### src/rtl/getir_if.sv
`default_nettype none
// ============================================================================
// getir_if : instruction-memory request/response bundle for the fetch stage
// Revision : 1.0
// ============================================================================
interface getir_if;
    logic        bellek_istek_gecerli;
    logic        bellek_istek_hazir;
    logic [31:0] bellek_adres;
    logic        bellek_yanit_gecerli;
    logic [31:0] bellek_veri;

    modport master (
        output bellek_istek_gecerli,
        output bellek_adres,
        input  bellek_istek_hazir,
        input  bellek_yanit_gecerli,
        input  bellek_veri
    );

    modport slave (
        input  bellek_istek_gecerli,
        input  bellek_adres,
        output bellek_istek_hazir,
        output bellek_yanit_gecerli,
        output bellek_veri
    );
endinterface
`default_nettype wire

### src/rtl/getir.sv
`default_nettype none
// ============================================================================
// getir    : RV32I fetch stage, PC + 2-entry {PC, instruction} queue.
//            Optional GETIR_HIZALAMA_KONTROL_EN: trap misaligned redirects.
// Revision : 1.0
// ============================================================================
module getir #(
    parameter logic [31:0] BASLANGIC_ADRESI = 32'h0000_0000
) (
    input  logic        clk_i,
    input  logic        rst_ni,
    getir_if.master     bellek,
    input  logic        dallanma_i,
    input  logic [31:0] dallanma_adresi_i,
    input  logic        cozucu_hazir_i,
    output logic [31:0] buyruk_o,
    output logic [31:0] ps_o,
    output logic        buyruk_gecerli_o,
    output logic        hizalama_hatasi_o
);

    localparam logic [31:0] C_NOP = 32'h0000_0013;

    logic [31:0] r_ps;
    logic [31:0] r_yanit_ps;
    logic [31:0] r_q_ps     [0:1];
    logic [31:0] r_q_buyruk [0:1];
    logic [1:0]  r_dol;
    logic [1:0]  r_bekleyen;
    logic [1:0]  r_atilacak;
    logic        r_basladi;
    logic        r_hata;

    logic        w_pop;
    logic        w_gecerli;
    logic        w_kabul;
    logic        w_at;
    logic        w_push;
    logic        w_yaz_idx;
    logic        w_hizasiz;
    logic [2:0]  w_doluluk;
    logic [31:0] w_hedef;

`ifdef GETIR_HIZALAMA_KONTROL_EN
    assign w_hedef   = dallanma_adresi_i;
    assign w_hizasiz = (dallanma_adresi_i[1:0] != 2'b00);
`else
    assign w_hedef   = dallanma_adresi_i & ~32'h0000_0003;
    assign w_hizasiz = 1'b0;
`endif

    assign w_pop     = (r_dol != 2'd0) && cozucu_hazir_i;
    // Every slot already promised (queued, outstanding or to be dropped)
    // counts against the 2-entry queue; a pop this cycle frees one.
    assign w_doluluk = {1'b0, r_dol} + {1'b0, r_bekleyen} + {1'b0, r_atilacak}
                     - {2'b00, w_pop};
    assign w_gecerli = r_basladi && !r_hata && !dallanma_i && (w_doluluk < 3'd2);
    assign w_kabul   = w_gecerli && bellek.bellek_istek_hazir;
    assign w_at      = bellek.bellek_yanit_gecerli && (r_atilacak != 2'd0);
    assign w_push    = bellek.bellek_yanit_gecerli && (r_atilacak == 2'd0);
    // Slot for a push: after a pop shifts the head, it is dol-pop.
    assign w_yaz_idx = r_dol[0] ^ w_pop;

    assign bellek.bellek_istek_gecerli = w_gecerli;
    assign bellek.bellek_adres         = r_basladi ? r_ps : 32'h0000_0000;

    assign buyruk_gecerli_o  = (r_dol != 2'd0);
    assign buyruk_o          = buyruk_gecerli_o ? r_q_buyruk[0] : C_NOP;
    assign ps_o              = buyruk_gecerli_o ? r_q_ps[0] : 32'h0000_0000;
    assign hizalama_hatasi_o = r_hata;

    always_ff @(posedge clk_i) begin
        if (!rst_ni) begin
            r_ps          <= BASLANGIC_ADRESI;
            r_yanit_ps    <= BASLANGIC_ADRESI;
            r_q_ps[0]     <= 32'h0000_0000;
            r_q_ps[1]     <= 32'h0000_0000;
            r_q_buyruk[0] <= 32'h0000_0000;
            r_q_buyruk[1] <= 32'h0000_0000;
            r_dol         <= 2'd0;
            r_bekleyen    <= 2'd0;
            r_atilacak    <= 2'd0;
            r_basladi     <= 1'b0;
            r_hata        <= 1'b0;
        end else begin
            r_basladi <= 1'b1;
            if (dallanma_i) begin
                // Whatever is still outstanding becomes a response to drop.
                r_ps       <= w_hedef;
                r_yanit_ps <= w_hedef;
                r_dol      <= 2'd0;
                r_bekleyen <= 2'd0;
                r_atilacak <= r_atilacak + r_bekleyen
                            - {1'b0, bellek.bellek_yanit_gecerli};
                r_hata     <= w_hizasiz;
            end else begin
                if (w_kabul) begin
                    r_ps <= r_ps + 32'd4;
                end
                r_bekleyen <= r_bekleyen + {1'b0, w_kabul} - {1'b0, w_push};
                if (w_at) begin
                    r_atilacak <= r_atilacak - 2'd1;
                end
                if (w_pop) begin
                    r_q_ps[0]     <= r_q_ps[1];
                    r_q_buyruk[0] <= r_q_buyruk[1];
                end
                if (w_push) begin
                    r_yanit_ps             <= r_yanit_ps + 32'd4;
                    r_q_ps[w_yaz_idx]      <= r_yanit_ps;
                    r_q_buyruk[w_yaz_idx]  <= bellek.bellek_veri;
                end
                r_dol <= r_dol + {1'b0, w_push} - {1'b0, w_pop};
            end
        end
    end

endmodule
`default_nettype wire
### src/flat_wrapper.sv
// flat-port wrapper written by rule: the top's interface ports become plain ports
module getir_flat 
#(
    parameter logic [31:0] BASLANGIC_ADRESI = 32'h0000_0000
)
  (clk_i, rst_ni, dallanma_i, dallanma_adresi_i, cozucu_hazir_i, buyruk_o, ps_o, buyruk_gecerli_o, hizalama_hatasi_o, bellek_bellek_istek_gecerli, bellek_bellek_adres, bellek_bellek_istek_hazir, bellek_bellek_yanit_gecerli, bellek_bellek_veri);
  getir_if bellek_i ();
  input  logic clk_i;
  input  logic rst_ni;
  input  logic dallanma_i;
  input  logic [31:0] dallanma_adresi_i;
  input  logic cozucu_hazir_i;
  output logic [31:0] buyruk_o;
  output logic [31:0] ps_o;
  output logic buyruk_gecerli_o;
  output logic hizalama_hatasi_o;
  output wire logic [$bits(bellek_i.bellek_istek_gecerli)-1:0] bellek_bellek_istek_gecerli;
  output wire logic [$bits(bellek_i.bellek_adres)-1:0] bellek_bellek_adres;
  input wire logic [$bits(bellek_i.bellek_istek_hazir)-1:0] bellek_bellek_istek_hazir;
  input wire logic [$bits(bellek_i.bellek_yanit_gecerli)-1:0] bellek_bellek_yanit_gecerli;
  input wire logic [$bits(bellek_i.bellek_veri)-1:0] bellek_bellek_veri;
  assign bellek_bellek_istek_gecerli = bellek_i.bellek_istek_gecerli;
  assign bellek_bellek_adres = bellek_i.bellek_adres;
  assign bellek_i.bellek_istek_hazir = bellek_bellek_istek_hazir;
  assign bellek_i.bellek_yanit_gecerli = bellek_bellek_yanit_gecerli;
  assign bellek_i.bellek_veri = bellek_bellek_veri;
  getir #(.BASLANGIC_ADRESI(BASLANGIC_ADRESI)) u_core (.clk_i(clk_i), .rst_ni(rst_ni), .bellek(bellek_i), .dallanma_i(dallanma_i), .dallanma_adresi_i(dallanma_adresi_i), .cozucu_hazir_i(cozucu_hazir_i), .buyruk_o(buyruk_o), .ps_o(ps_o), .buyruk_gecerli_o(buyruk_gecerli_o), .hizalama_hatasi_o(hizalama_hatasi_o));
endmodule
### config.mk
export PLATFORM = ihp-sg13g2
export DESIGN_NAME = getir_flat
export DESIGN_NICKNAME = d
export VERILOG_FILES = /design/src/rtl/getir_if.sv /design/src/rtl/getir.sv /design/src/flat_wrapper.sv
export SDC_FILE = /design/constraint.sdc
export NUM_CORES = 1
export LEC_CHECK = 0
export BUFFER_PORTS_ARGS = -buffer_cell sg13g2_buf_2
export CORE_ASPECT_RATIO = 2
export CORE_MARGIN = 25
export CORE_UTILIZATION = 26
export CTS_CLUSTER_SIZE = 4
export DETAILED_ROUTE_END_ITERATION = 7
export PLACE_DENSITY = 0.41
export REMOVE_ABC_BUFFERS = 1
export SYNTH_ARGS = -nofsm -noshare
export SYNTH_HDL_FRONTEND = slang
export SYNTH_SLANG_ARGS = --single-unit
export TNS_END_PERCENT = 50
### constraint.sdc
create_clock -name clk_i -period 3.55 [get_ports clk_i]
set_input_delay 1.065 -clock clk_i [delete_from_list [all_inputs] [get_ports clk_i]]
set_output_delay 1.065 -clock clk_i [all_outputs]
set_load 0.1 [all_outputs]
==> flow_summary.json, run 1 <==
{
  "dp_slack_ns": 0.0945,
  "netlist_area_sq_um": 18800,
  "synth_most_common_cell": "dfrbpq_1",
  "die_w_microns": 240,
  "fin_ws_ns": 0.0938,
  "antenna_left": 0,
  "grt_pass1_vias": 9790,
  "slowest_delay_ns": 0.24,
  "core_area_sq_um": 71700,
  "synth_warnings": 1,
  "crit_required_ns": 2.48,
  "num_tap_cells": 0,
  "hold_viol": 0,
  "startpoint": "cozucu_hazir_i",
  "cts_tree": "done",
  "wire_per_inst_microns": 28.9,
  "synth_cells": 1233,
  "min_period_over_period_pct": 97.4,
  "worst_slew_pin_slew_ns": 0.428,
  "end_kind": "output port",
  "critPathSlowestCell": "nor3_1",
  "num-fill-cells": 4854,
  "power_mw": 6.31,
  "max_cap_violations": 0,
  "final_layout_size_suffix_gt1_share_pct": 13.4,
  "yosys.cell_types.count": 35,
  "violations": "fanout limit",
  "fin_worst_skew_ns": 0.00592,
  "antennaDiodeCount": 0,
  "power_density_nw_per_um2": 265,
  "vias": 9221,
  "gr-total-overflow": 0,
  "initial_core_util_pct": 26.2,
  "drt-total-wl_mm": 47.7,
  "root_buffer": "buf_16",
  "via_per_inst": 5.58,
  "fin_tns_setup_ns": 0,
  "rows": 100,
  "place.gp.congestion": 0.525,
  "crit_fanout": 7,
  "hold_class": "flip-flop to flip-flop",
  "irDropWorstVdd_v": 0.00321,
  "fin_cells": 1652,
  "synth_top_area_share_pct": 49.8,
  "drc": 0,
  "numCtsBuffers": 49,
  "clkTransAtPathRegs_ns": 0.02,
  "cp_cell_sequence": "buf_2 -> nand2b_2 -> nor4_1 -> a221oi_1 -> buf_1 -> nor3_2 -> nor2_1 -> nor3_1 -> buf_16",
  "post-cts-setup-buffers": 0,
  "whs_ns": 0.278,
  "outcome": "complete, but fails checks",
  "rrSetupSlack_ns": 1.47,
  "ios": 169,
  "avgSynthCellArea_sq_um": 15.2,
  "synth.area.top_cells": "dfrbpq_1 (50%), nand2_1 (7.0%), o21ai_1 (5.2%), a22oi_1 (4.7%), nand3_1 (4.5%)",
  "grt_usage_pct": 6.19,
  "p_leak_nw": 3090,
  "post-dp-hpwl_mm": 38.4,
  "worst_setup_path_start_kind": "input port",
  "fanout_violations": 1,
  "die-area_sq_um": 103000,
  "grt_start_max_net_pins": 17,
  "worstPathArrival_ns": 2.39,
  "dr.pass1.iters": 4,
  "min_from": "u_core.r_yanit_ps[12]",
  "fin_nets": 1723,
  "clock_sinks": 191,
  "io_buffers": 161,
  "synth_top_area_cell": "dfrbpq_1",
  "synth-seq-cells": 191,
  "period_minus_slack_ns": 3.46,
  "synth-main-ff-cell": "dfrbpq_1",
  "fp.dieH_microns": 430,
  "criticalPathCategory": "input port to output port",
  "dp_cells": 1600,
  "report.final.slew_viol_count": 0,
  "relSlewSlack_pct": 82.9,
  "r2r_start": "u_core.r_bekleyen[1]",
  "htreeDepth": 5,
  "synth_seq_area_share_pct": 49.8,
  "grt_pass1_wl_mm": 71.7,
  "fmax_ghz": 0.289,
  "syn_to_final_growth_pct": 26.5,
  "insertion_delay_ns": 0.30,
  "finalSetupViolations": 0,
  "ctsHoldBuffers": 0,
  "cts_resized": 0,
  "antenna_found_initial": 0,
  "clock_tree.buffer_depth": 3,
  "drt_iter0_markers": 469,
  "ys_top_cells_by_count": "dfrbpq_1 (191), nand2_1 (180), o21ai_1 (108)"
}
[cell families (layout without fill, tap and decap cells)]
family	count (synthesis)	in the layout	synth area share, %
AND/OR/NAND/NOR	534	534	24.6
XOR/XNOR	36	36	2.78
buffers and inverters	198	423	8.30
multiplexers	2	2	0.203
other	2	196	0.0773
AO/OA/AOI/OAI	270	270	14.3
flip-flops	191	191	49.8
[sequential cells by signal, indices dropped and copies added (netlist names)]
register	count
u_core.r_atilacak	2
u_core.r_yanit_ps	30
u_core.r_dol	2
u_core.r_basladi	1
u_core.r_ps	30
u_core.r_q_buyruk	64
u_core.r_q_ps	60
u_core.r_bekleyen	2
[critical path: cells and delay by family]
family                 cells  cell delay, ns
buffers and inverters      3            0.37
AND/OR/NAND/NOR            5            0.80
AO/OA/AOI/OAI              1            0.14
[cell type report]
class | instances | area (sq um) | area share (%)
Tie cell | 196 | 1420 | 5.99
Clock inverter | 1 | 5.44 | 0.0229
Clock buffer | 49 | 2220 | 9.35
Inverter | 82 | 446 | 1.88
Sequential cell | 191 | 9360 | 39.4
Multi-Input combinational cell | 842 | 7850 | 33.1
Timing Repair Buffer | 291 | 2450 | 10.3
[final timing paths]
kind	to	depth (start not counted)
setup / recovery	bellek_bellek_istek_gecerli	9
hold / removal	u_core.r_q_ps[0][12]	2
setup reg to reg	u_core.r_ps[10]	9
hold reg to reg	u_core.r_q_ps[0][12]	2
[power by group]
group	total [mW]	switching (mW)	internal, mW
logic	0.422	0.300	0.122
clock network	2.82	0.817	2.00
registers	3.06	0.0483	3.02
total	6.31	1.17	5.14
[stage by stage]
step | instance area (sq um) | util (%)
4_1_cts | 23700 | 33.1
3_5_place_dp | 21500 | 30.0
2_1_floorplan | 19100 | -
6_report | 23800 | 33.2
3_3_place_gp | 21500 | 30.0
5_1_grt | 23800 | 33.2
[cells in the final DEF, fill, tap and decap left out]
cell type,n
or3_1,1
nor2_1,61
buf_1,126
nand3_1,94
and3_1,8
nor3_1,25
nand3b_1,1
xnor2_1,35
buf_4,1
nor4_2,3
a21oi_1,64
a21o_1,4
nor3_2,2
mux2_1,1
and2_1,87
nor4_1,16
o21ai_1,108
xor2_1,1
tiehi,191
nor2b_1,20
a22oi_1,81
or2_1,6
buf_2,163
nand2_1,180
nand2b_1,8
inv_1,83
mux2_2,1
buf_16,50
a221oi_1,13
nand2b_2,2
tielo,5
nand4_1,9
and4_1,11
dfrbpq_1,191
[layer usage]
layer | vias up | part of all wire (%) | wire length [microns] | global-route usage [%]
Metal5 | - | 0.0063 | 3 | 0
Metal4 | 2 | 1.7 | 819 | 0.0461
Metal3 | 123 | 43 | 20600 | 9.48
Metal2 | 4125 | 55 | 26300 | 15.9
Metal1 | 4971 | - | - | -
No activity file was read; power rests on OpenSTA's default activity.
==> run 2: changes to the inputs <==
- CORE_ASPECT_RATIO: 2 -> 1.1
- RECOVER_POWER: default -> 50
==> flow_summary.json, run 2 (same netlist as run 1, synthesis figures left out) <==
{
  "antennaDiodeCount": 0,
  "wire_per_inst_microns": 28.2,
  "fp.dieH_microns": 332,
  "grtUsagemetal3_pct": 10.3,
  "via_per_inst": 5.47,
  "grt_start_max_net_pins": 17,
  "period_minus_slack_ns": 3.34,
  "dp_cells": 1599,
  "min_from": "u_core.r_yanit_ps[12]",
  "max_cap_violations": 0,
  "fmax_ghz": 0.300,
  "antenna_left": 0,
  "sw_frac_of_total_pct": 18.4,
  "cp-endpoint": "bellek_bellek_istek_gecerli",
  "core_area_sq_um": 71600,
  "finalSetupViolations": 0,
  "syn_to_final_growth_pct": 26.0,
  "path_depth": 8,
  "wl_metal3_mm": 22.1,
  "numCtsBuffers": 49,
  "wl_metal2_mm": 23.8,
  "vias": 9013,
  "num_tap_cells": 0,
  "slowest_delay_ns": 0.23,
  "clkPwrFrac_pct": 44.8,
  "dp_slack_ns": 0.0799,
  "io_buffers": 161,
  "fin_cells": 1649,
  "dr.pass1.iters": 4,
  "end_kind": "output port",
  "crit_required_ns": 2.48,
  "p_sw_mw": 1.16,
  "busiest_layer": "Metal2",
  "reg2reg_depth": 10,
  "worst_slew_pin_slew_ns": 0.590,
  "p_int_mw": 5.14,
  "report.final.slew_viol_count": 0,
  "fin_worst_skew_ns": 0.0132,
  "gr-total-overflow": 0,
  "seq_power_share_pct": 48.6,
  "outcome": "complete, but fails checks",
  "fin_ws_ns": 0.213,
  "startpoint": "cozucu_hazir_i",
  "grt_pass1_vias": 9688,
  "rrSetupSlack_ns": 1.26,
  "ios": 169,
  "irDropWorstVdd_v": 0.00516,
  "power_density_nw_per_um2": 266,
  "fin_util_pct": 33.1,
  "drt_iter0_markers": 347,
  "cp_cell_sequence": "buf_2 -> nand2b_2 -> a21o_1 -> a221oi_1 -> and3_1 -> nor2_1 -> nor3_2 -> buf_16",
  "regMostFlops": "u_core.r_q_buyruk",
  "fanout_violations": 1,
  "clock_sinks": 191,
  "die_w_microns": 306,
  "grt_usage_pct": 6.01,
  "r2r_end": "u_core.r_ps[6]",
  "insertion_delay_ns": 0.30,
  "ctsHoldBuffers": 0,
  "critPathSlowestCell": "a221oi_1",
  "fin_tns_setup_ns": 0,
  "cp_top_family": "simple AND/OR/NAND/NOR gates",
  "place.gp.congestion": 0.519,
  "hold_viol": 0,
  "power_frac_comb_pct": 6.6,
  "reg_top3": "u_core.r_q_buyruk: 64 flops, u_core.r_q_ps: 60 flops",
  "antenna_found_initial": 0,
  "most-common-layout-cells": "dfrbpq_1 (191), tiehi (191), nand2_1 (180)",
  "fin_area_sq_um": 23700,
  "p_leak_nw": 3090,
  "dpl_cell_area_sq_um": 21600,
  "use_metal2_pct": 14.1,
  "route.metal4.wl_microns": 581,
  "rows": 74,
  "root_buffer": "buf_16",
  "worst_setup_path_start_kind": "input port",
  "criticalPathCategory": "input port to output port",
  "post-dp-hpwl_mm": 37.4,
  "largest_reg_flops": 64,
  "die-area_sq_um": 102000,
  "htreeDepth": 5,
  "use_metal4_pct": 0,
  "worstPathArrival_ns": 2.27,
  "r2r_start": "u_core.r_atilacak[1]",
  "drt-total-wl_mm": 46.4,
  "cts_tree": "done",
  "fin_nets": 1720,
  "initial_core_util_pct": 26.2,
  "drc": 0,
  "min_period_over_period_pct": 94.0,
  "worst-path-buf-inv": 2,
  "violations": "fanout limit",
  "grt_pass1_wl_mm": 69.6,
  "grt_setup_unrepaired": "false",
  "crit_fanout": 7,
  "clkTransAtPathRegs_ns": 0.02,
  "relSlewSlack_pct": 76.5,
  "clock_tree.buffer_depth": 3,
  "hold_class": "flip-flop to flip-flop",
  "final_layout_size_suffix_gt1_share_pct": 10.9
}
run 2: cell types whose count changed in the layout (fill, tap and decap cells not counted), sizes merged:
cell / previous run / this run
buf: 340 / 337
run 2: layer usage:
metal   part of all wire, %  vias to the layer above
Metal5                    0                        -
Metal4                  1.3                        0
Metal2                   51                     3977
Metal3                   48                       59
Metal1                    -                     4977
run 2: worst min path at each step:
stage                                       to  slack (ns)  depth (start not counted)
after global routing      u_core.r_q_ps[0][26]        0.28                          2
final                     u_core.r_q_ps[0][12]        0.28                          2
after detailed placement  u_core.r_q_ps[0][12]        0.28                          2
after CTS                 u_core.r_q_ps[0][12]        0.29                          2
after global placement    u_core.r_q_ps[0][12]        0.28                          2
after floorplan           u_core.r_q_ps[0][12]        0.26                          2
run 2: repair_timing:
action	in CTS	in global routing
endpoints found under the setup margin	0	1
resized for setup	0	1
setup buffers	0	0
run 2: cell type report:
type / instances / area (sq um)
fillers: 4852 / 47900
clock buffers: 49 / 2220
clock inverters: 1 / 5.44
repair buffers: 288 / 2380
tie cells: 196 / 1420
multi-input cells: 842 / 7830
flip-flops and latches: 191 / 9360
inverters: 82 / 446
run 2: stage by stage:
| stage | hold slack (ns) | power, mW |
|---|---|---|
| 2_1_floorplan | 0.261 | 3.33 |
| 3_3_place_gp | 0.275 | 3.51 |
| 3_5_place_dp | 0.281 | 3.51 |
| 4_1_cts | 0.288 | 6.36 |
| 5_1_grt | 0.277 | 6.50 |
| 6_report | 0.284 | 6.30 |
run 2: power by group through the flow:
stage	Combinational, mW	Sequential [mW]	Clock [mW]
after global placement	0.426	3.08	0
after detailed placement	0.427	3.08	0
after floorplan	0.263	3.07	0
after global routing	0.468	3.07	2.96
final	0.417	3.06	2.82
after CTS	0.429	3.06	2.87
run 2: worst register-to-register path, stage by stage (launching register included):
cell	delay (ns)
dfrbpq_1	0.21
buf_1	0.18
inv_1	0.15
a21oi_1	0.12
a221oi_1	0.15
buf_1	0.15
nor4_1	0.52
nor2_1	0.25
buf_1	0.22
o21ai_1	0.14
a21oi_1	0.08
==> run 3: changes to the inputs <==
- REMOVE_ABC_BUFFERS: 1 -> default
==> flow_summary.json, run 3 (same netlist as run 1, synthesis figures left out) <==
{
  "outcome": "complete, but fails checks",
  "violations": "fanout limit",
  "fin_nets": 1718,
  "startpoint": "cozucu_hazir_i",
  "report.final.slew_viol_count": 0,
  "ctsHoldBuffers": 0,
  "post-dp-hpwl_mm": 36.6,
  "hold_depth": 2,
  "p_leak_nw": 3100,
  "r2r_start": "u_core.r_atilacak[0]",
  "antenna_left": 0,
  "drc": 0,
  "power_density_nw_per_um2": 267,
  "grt_pass1_wl_mm": 69.0,
  "insertion_delay_ns": 0.29,
  "end_kind": "output port",
  "grt_start_max_net_pins": 17,
  "htreeDepth": 5,
  "antenna_found_initial": 0,
  "fin_util_pct": 32.9,
  "power_mw": 6.28,
  "clock_tree.buffer_depth": 3,
  "r2r_end": "u_core.r_q_buyruk[0][28]",
  "finalSetupViolations": 0,
  "cp_top_family": "simple AND/OR/NAND/NOR gates",
  "fmax_ghz": 0.302,
  "rows": 74,
  "numCtsBuffers": 49,
  "cp_cell_sequence": "buf_2 -> nand2b_2 -> nor4_1 -> a221oi_1 -> nor3_1 -> nor2_1 -> nor3_2 -> buf_16",
  "grt_pass1_vias": 9863,
  "dp_slack_ns": 0.199,
  "clock_sinks": 191,
  "fin_tns_setup_ns": 0,
  "final_layout_size_suffix_gt1_share_pct": 9.71,
  "ios": 169,
  "place.gp.congestion": 0.532,
  "min_to": "u_core.r_q_ps[0][12]",
  "vias": 9070,
  "initial_core_util_pct": 26.2,
  "root_buffer": "buf_16",
  "fin_ws_ns": 0.241,
  "hold_class": "flip-flop to flip-flop",
  "worst-path-buf-inv": 2,
  "relSlewSlack_pct": 80.0,
  "via_per_inst": 5.51,
  "num_tap_cells": 0,
  "min_from": "u_core.r_yanit_ps[12]",
  "regMostFlops": "u_core.r_q_buyruk",
  "worst_slew_pin_slew_ns": 0.502,
  "drt-total-wl_mm": 45.6,
  "most-common-layout-cells": "dfrbpq_1 (191), tiehi (191), nand2_1 (180)",
  "crit_required_ns": 2.48,
  "worst_setup_path_start_kind": "input port",
  "cts_resized": 0,
  "wire_per_inst_microns": 27.7,
  "grt_usage_pct": 5.89,
  "antennaDiodeCount": 0,
  "fp.dieH_microns": 332,
  "critPathSlowestCell": "nor3_2",
  "gr-total-overflow": 0,
  "period_minus_slack_ns": 3.31,
  "clkTransAtPathRegs_ns": 0.02,
  "die-area_sq_um": 102000,
  "fin_worst_skew_ns": 0.00514,
  "min_period_over_period_pct": 93.2,
  "dr.pass1.iters": 4,
  "rrSetupSlack_ns": 1.47,
  "crit_fanout": 7,
  "post-cts-setup-buffers": 0,
  "grt_setup_unrepaired": "false",
  "drt_iter0_markers": 393,
  "core_area_sq_um": 71600,
  "io_buffers": 161,
  "slowest_delay_ns": 0.22,
  "max_cap_violations": 0,
  "fanout_violations": 1,
  "hold_viol": 0,
  "worstPathArrival_ns": 2.24,
  "cts_tree": "done",
  "reg_top3": "u_core.r_q_buyruk: 64 flops, u_core.r_q_ps: 60 flops",
  "reg2reg_depth": 9,
  "criticalPathCategory": "input port to output port",
  "syn_to_final_growth_pct": 25.5,
  "largest_reg_flops": 64,
  "die_w_microns": 306,
  "irDropWorstVdd_v": 0.00424
}
==> run 3: power by group <==
group          total (mW)  switching, mW  internal (mW)
clock                2.80          0.801           2.00
combinational       0.415          0.297          0.117
sequential           3.06         0.0484           3.02
total                6.28           1.15           5.13
==> run 3: area by class of cell <==
| cell class | instances | area, sq um |
|---|---|---|
| inverters | 82 | 446 |
| multi-input cells | 842 | 7810 |
| clock buffers | 49 | 2220 |
| flip-flops and latches | 191 | 9360 |
| repair buffers | 286 | 2310 |
| clock inverters | 1 | 5.44 |
| tie cells | 196 | 1420 |
| fillers | 4809 | 48000 |
==> run 3: worst max-delay path by stage <==
stage	cells past startpoint	endpoint	slack, ns
finish	8	bellek_bellek_istek_gecerli	0.24
detailed placement	8	bellek_bellek_istek_gecerli	0.20
global placement	8	bellek_bellek_istek_gecerli	0.20
global route	8	bellek_bellek_istek_gecerli	0.11
CTS	8	bellek_bellek_istek_gecerli	0.19
floorplan	8	bellek_bellek_istek_gecerli	0.06
==> run 3: worst min-delay path: stages (launching register included) <==
cell      delay, ns
dfrbpq_1       0.17
nand2_1        0.04
nand2_1        0.04
==> run 3: through the flow <==
step / hold WS, ns / instance area [sq um] / instances
2_1_floorplan: 0.261 / 20200 / 1427
3_3_place_gp: 0.274 / 21500 / 1597
3_5_place_dp: 0.274 / 21500 / 1597
4_1_cts: 0.272 / 23700 / 1647
5_1_grt: 0.302 / 23600 / 1647
6_report: 0.284 / 23600 / 1647
==> run 3: layer usage <==
layer	part of all wire (%)	global-route usage (%)	routed length, microns	vias up
Metal1	-	-	-	4950
Metal2	48	13.0	22100	4028
Metal3	50	10.7	23000	90
Metal4	1.1	0.0665	517	2
Metal5	0.013	0	6	-
